File: config.mk
export PLATFORM = ihp-sg13g2
export DESIGN_NAME = alu_issue
export DESIGN_NICKNAME = d
export VERILOG_FILES = /design/src/rtl/mips_pkg.sv /design/src/rtl/regfile32.sv /design/src/rtl/alu_issue.sv
export SDC_FILE = /design/constraint.sdc
export NUM_CORES = 2
export LEC_CHECK = 0
export BUFFER_PORTS_ARGS = -buffer_cell sg13g2_buf_2
export CAP_MARGIN = 20
export CORE_MARGIN = 25
export CORE_UTILIZATION = 30
export DETAILED_ROUTE_END_ITERATION = 7
export PLACE_DENSITY = 0.46
export SYNTH_ARGS = -nofsm -noshare
export SYNTH_HDL_FRONTEND = slang
export SYNTH_SLANG_ARGS = --single-unit
File: constraint.sdc
create_clock -name clk -period 3.3 [get_ports clk]
set_input_delay 0.66 -clock clk [delete_from_list [all_inputs] [get_ports clk]]
set_output_delay 0.66 -clock clk [all_outputs]
set_load 0.02 [all_outputs]
File: src/rtl/mips_pkg.sv
// Shared MIPS decode constants, FSM state type and ALU flag indices
// for the issue/writeback controller.
package mips_pkg;

  localparam logic [5:0] RTYPE = 6'b000000;
  localparam logic [5:0] BEQ   = 6'b000100;
  localparam logic [5:0] BNE   = 6'b000101;
  localparam logic [5:0] ADDI  = 6'b001000;
  localparam logic [5:0] ADDIU = 6'b001001;
  localparam logic [5:0] SLTI  = 6'b001010;
  localparam logic [5:0] SLTIU = 6'b001011;
  localparam logic [5:0] ANDI  = 6'b001100;
  localparam logic [5:0] ORI   = 6'b001101;
  localparam logic [5:0] XORI  = 6'b001110;
  localparam logic [5:0] LW    = 6'b100011;
  localparam logic [5:0] SW    = 6'b101011;

  localparam logic [5:0] ADD = 6'b100000;
  localparam logic [5:0] SUB = 6'b100010;

  typedef enum logic [1:0] {
    IDLE,
    EXEC,
    MEM,
    WB
  } state_t;

  localparam int ZF = 2;
  localparam int NF = 1;
  localparam int OF = 0;

endpackage

File: src/rtl/regfile32.sv
// 32x32 GPR file: two async read ports, one sync write port,
// r0 hardwired to zero, synchronous clear.
module regfile32 (
  input  logic        clk,
  input  logic        rst,
  input  logic [4:0]  ra_addr,
  input  logic [4:0]  rb_addr,
  output logic [31:0] ra_data,
  output logic [31:0] rb_data,
  input  logic        we,
  input  logic [4:0]  w_addr,
  input  logic [31:0] w_data
);

  logic [31:0] gpr [32];

  always_ff @(posedge clk) begin
    if (rst) begin
      for (int i = 0; i < 32; i++) gpr[i] <= '0;
    end else if (we && (w_addr != 5'd0)) begin
      gpr[w_addr] <= w_data;
    end
  end

  assign ra_data = (ra_addr == 5'd0) ? 32'd0 : gpr[ra_addr];
  assign rb_data = (rb_addr == 5'd0) ? 32'd0 : gpr[rb_addr];

endmodule

File: src/rtl/alu_issue.sv
// Issue/writeback controller driving a single-cycle MIPS ALU:
// one instruction in flight, IDLE -> EXEC -> (MEM) -> WB.
module alu_issue
  import mips_pkg::*;
(
  input  logic        clk,
  input  logic        rst,
  input  logic        in_valid,
  input  logic [31:0] in_instr,
  output logic        in_ready,
  output logic [31:0] alu_instr,
  output logic [31:0] alu_reg_a,
  output logic [31:0] alu_reg_b,
  input  logic [31:0] alu_result,
  input  logic [2:0]  alu_flags,
  output logic        mem_req,
  output logic        mem_we,
  output logic [31:0] mem_addr,
  output logic [31:0] mem_wdata,
  input  logic        mem_ack,
  input  logic [31:0] mem_rdata,
  output logic        wb_en,
  output logic [4:0]  wb_addr,
  output logic [31:0] wb_data,
  output logic        br_valid,
  output logic        br_taken,
  output logic [31:0] br_offset,
  output logic        exc_ovf
);

  state_t      state;
  logic [4:0]  rt_q;
  logic [31:0] rd_a;
  logic [31:0] rd_b;

  logic [5:0]  op;
  logic [5:0]  fn;
  logic        writes;
  logic        is_mem;
  logic        is_br;
  logic        can_trap;
  logic        br_hit;
  logic        trap;
  logic [4:0]  dest;
  logic        unused_nf;

  assign unused_nf = alu_flags[NF];

  regfile32 u_rf (
    .clk     (clk),
    .rst     (rst),
    .ra_addr (in_instr[25:21]),
    .rb_addr (in_instr[20:16]),
    .ra_data (rd_a),
    .rb_data (rd_b),
    .we      (wb_en),
    .w_addr  (wb_addr),
    .w_data  (wb_data)
  );

  always_comb begin
    op       = alu_instr[31:26];
    fn       = alu_instr[5:0];
    writes   = 1'b0;
    is_mem   = 1'b0;
    is_br    = 1'b0;
    can_trap = 1'b0;
    dest     = rt_q;
    unique case (1'b1)
      (op == RTYPE): begin
        writes   = 1'b1;
        dest     = alu_instr[15:11];
        can_trap = (fn == ADD) || (fn == SUB);
      end
      (op == ADDI): begin
        writes   = 1'b1;
        can_trap = 1'b1;
      end
      (op == ADDIU) || (op == ANDI) || (op == ORI) ||
      (op == XORI) || (op == SLTI) || (op == SLTIU): begin
        writes = 1'b1;
      end
      (op == LW): begin
        writes = 1'b1;
        is_mem = 1'b1;
      end
      (op == SW): begin
        is_mem = 1'b1;
      end
      (op == BEQ) || (op == BNE): begin
        is_br = 1'b1;
      end
      default: begin
      end
    endcase
  end

  // The ALU zero flag tracks result == 0, so bne is its complement.
  assign br_hit = (op == BEQ) ? alu_flags[ZF] : ~alu_flags[ZF];
  assign trap   = can_trap & alu_flags[OF];

  always_ff @(posedge clk) begin
    if (rst) begin
      state     <= IDLE;
      in_ready  <= 1'b1;
      rt_q      <= '0;
      alu_instr <= '0;
      alu_reg_a <= '0;
      alu_reg_b <= '0;
      mem_req   <= 1'b0;
      mem_we    <= 1'b0;
      mem_addr  <= '0;
      mem_wdata <= '0;
      wb_en     <= 1'b0;
      wb_addr   <= '0;
      wb_data   <= '0;
      br_valid  <= 1'b0;
      br_taken  <= 1'b0;
      br_offset <= '0;
      exc_ovf   <= 1'b0;
    end else begin
      wb_en    <= 1'b0;
      br_valid <= 1'b0;
      exc_ovf  <= 1'b0;
      unique case (state)
        IDLE: begin
          if (in_valid) begin
            state     <= EXEC;
            in_ready  <= 1'b0;
            alu_instr <= {in_instr[31:26], 5'b00000,
                          5'b00001, in_instr[15:0]};
            alu_reg_a <= rd_a;
            alu_reg_b <= rd_b;
            rt_q      <= in_instr[20:16];
          end
        end
        EXEC: begin
          wb_addr <= dest;
          if (is_mem) begin
            state     <= MEM;
            mem_req   <= 1'b1;
            mem_we    <= (op == SW);
            mem_addr  <= alu_result;
            mem_wdata <= alu_reg_b;
          end else begin
            state    <= WB;
            wb_data  <= alu_result;
            wb_en    <= writes & ~trap;
            exc_ovf  <= trap;
            br_valid <= is_br;
            if (is_br) begin
              br_taken  <= br_hit;
              br_offset <= {{14{alu_instr[15]}},
                            alu_instr[15:0], 2'b00};
            end
          end
        end
        MEM: begin
          if (mem_ack) begin
            state   <= WB;
            mem_req <= 1'b0;
            wb_en   <= ~mem_we;
            if (!mem_we) wb_data <= mem_rdata;
          end
        end
        WB: begin
          state    <= IDLE;
          in_ready <= 1'b1;
        end
        default: begin
          state    <= IDLE;
          in_ready <= 1'b1;
        end
      endcase
    end
  end

endmodule

==> results.toml <==
[yosys]
syn-cell-area_sq_um = 128000
yosysMostFrequentCell = "nand2_1"
syn_inst = 7082
synth_commonest_cells = "nand2_1 (2309), dfrbpq_1 (1210), o21ai_1 (1163)"
synth_top_area_share_pct = 46.2
ys_types = 41
synthTopCellsByArea = "dfrbpq_1 (46%), nand2_1 (13%), mux4_1 (12%), o21ai_1 (8.2%), buf_8 (5.9%)"
ys_ff_latch = 1210
syn_avg_cell_area_sq_um = 18.1
synth-main-ff-cell = "dfrbpq_1"
yosys.area.top_type = "dfrbpq_1"
yosysWarningCount = 1
ys_seq_area_share_pct = 46.2

[timing]
maxSlewViolCount = 0
rsz0062_at_grt = "false"
relSlewSlack_pct = 59.0
finalHoldViolCount = 0
fin_ws_ps = 818
period_share_pct = 75.2
post-route-min-period_ps = 2480
tightest_slew_ps = 1030
drv_fanout = 2
clock_skew_ps = 21.5
setup_viol_count_final = 0
finalSetupTns_ps = 0
max_clock_freq_ghz = 0.403

[floorplanning]
taps = 0
die_w_um = 704
initial_core_util_pct = 30.2
rows = 172
pin_count = 339
dieHeight_um = 704
dieArea_sq_um = 495000
coreArea_sq_um = 425000

[critical_path]
crit_required_ps = 3620
path_class = "flip-flop to flip-flop"
endpoint_kind = "flip-flop"
cp_max_fo = 8
critPathLaunchType = "flip-flop"
r2r_setup_slack_ps = 820
r2r_cells = 7
cp.arrival_ps = 2800
timing.rr.end = "alu_reg_b[11]"
reg2reg_from = "state[0]"

[place]
gp_congestion = 0.500
hpwlAfterDp_um = 312000
dp_slack_ps = 462
io_buffers = 326

[detailed_routing]
wirelength_um = 390000
drc = 0
wl_per_cell_um = 42.3
ant_nets = 0
drtIter0Drc = 4049
viasPerCell = 6.30
drtPass1Iterations = 5
vias = 58000

[finish]
layout-drive-gt1-share_pct = 9.12
fill_cells = 27300
regArea_sq_um = 59300
area_growth_pct = 14.3
multiInputGateArea_sq_um = 56300
nets = 9292

[clocking]
postCtsHoldBufs = 0
clockBufferDepth = 4
cts_tree = "built"
cts_setup_buffers = 0
clk_latency_ps = 460
cts_resized = 0
cts-root-buf = "buf_16"
path_clk_slew_ps = 30
htreeDepth = 5
clock-sinks = 1210
numCtsBuffers = 201

[pwr]
p_clk_share_pct = 38.0
p_sw_uw = 7190
intPower_uw = 30400
comb_power_share_pct = 7.9
ir_drop_mv = 14.7
seqPwrFrac_pct = 54.1
swShare_pct = 19.1
p_leak_uw = 18.1
p_per_area_nw_per_um2 = 257

[hold_path]
min_to = "alu_reg_a[17]"
hold_path.class = "flip-flop to flip-flop"
whs_path_depth = 2
min_from = "alu_reg_a[17]"

[status]
outcome = "complete, but fails checks"
violations = "max-fanout violations"

[grt]
grt_pass1_vias = 57400
grt_pass1_wl_um = 533000
gr-total-overflow = 0
grt_max_degree = 17
antenna_found_initial = 15
grtUsageTotal_pct = 9.83

[job]
maxCapViolCount = 0
## area by class of cell
class	instances	share of cell area, %
antenna	11	0.0408
sequential	1210	40.4
multi-input combinational	5031	38.4
clock inverter	1	0.00371
inverter	27	0.108
clock buffer	210	6.49
tie	1221	6.04
timing repair buffer	1497	8.54
## per-stage QoR
stage	util (%)	total power [uW]	std cells	hold WS, ps	cell area [sq um]
4_1_cts	34.5	37700	9197	157	147000
6_report	34.5	37700	9208	293	147000
3_3_place_gp	32.3	23500	8986	279	137000
5_1_grt	34.5	38600	9197	160	147000
3_5_place_dp	32.3	23500	8986	291	137000
2_1_floorplan	-	22500	8301	277	137000
## registers in the layout, summed over array words and instances, names as in the netlist
signal,count
br_valid,1
mem_wdata,32
alu_reg_a,32
wb_data,32
state,2
u_rf.gpr,992
mem_we,1
in_ready,1
br_offset,16
br_taken,1
mem_addr,32
exc_ovf,1
rt_q,5
wb_addr,5
alu_reg_b,32
wb_en,1
alu_instr,23
mem_req,1
## worst max-delay path: stages, from the launching register on
cell and delay (ps):
dfrbpq_1 230, nand2b_2 250, nor2_2 290, nand2_2 460, buf_1 360, a21oi_1 420, nand2_1 210, o21ai_1 110
## per-layer routing
metal,share of wire [%],wire length (um),vias up,track usage [%]
Metal5,0.052,202,-,0.00339
Metal4,3.8,15000,19,0.472
Metal3,45,177000,1428,16.3
Metal2,51,197000,27700,23.1
Metal1,-,-,28900,-
## kinds of logic after synthesis
group | count (synthesis) | share of synthesized area [%]
other | 2 | 0.0113
and+or+nand+nor | 2867 | 17.2
buffers and inverters | 839 | 9.92
xor gates and xnor gates | 1 | 0.0113
muxes | 576 | 14.7
DFF | 1210 | 46.2
AOI/OAI and AO/OA | 1587 | 12.0
## worst max-delay path by stage
stage                                  end          from
after floorplan              alu_reg_a[14]  in_instr[23]
after global placement    u_rf.gpr[13][17]           rst
after detailed placement  u_rf.gpr[24][27]           rst
after CTS                  u_rf.gpr[8][30]    wb_addr[4]
after global routing      u_rf.gpr[24][12]    wb_addr[4]
final                        alu_reg_b[11]      state[0]
## cells in the final DEF, fill, tap and decap left out, types with 11 or more instances in the layout
cell / n
a21oi_1: 200
nor2b_1: 32
inv_1: 24
nor2_1: 119
or2_1: 15
dfrbpq_1: 1210
nand2_1: 2309
tielo: 11
nor2_2: 43
nor4_1: 13
antennanp: 11
buf_8: 29
and2_1: 59
mux4_1: 418
tiehi: 1210
buf_4: 43
buf_16: 211
nor3_2: 34
buf_2: 459
nand2b_1: 100
nand3_1: 34
mux2_1: 158
buf_1: 965
a21o_1: 30
o21ai_1: 1163
a221oi_1: 140
nor3_1: 71
a22oi_1: 54
## power by group through the flow
stage               Clock [uW]  Sequential, uW  Combinational, uW
detailed placement           0           20500               2980
CTS                      14300           20400               2990
global placement             0           20500               2980
floorplan                    0           20400               2080
global route             14900           20400               3240
finish                   14300           20400               2990
(Power assumes the default switching activity.)
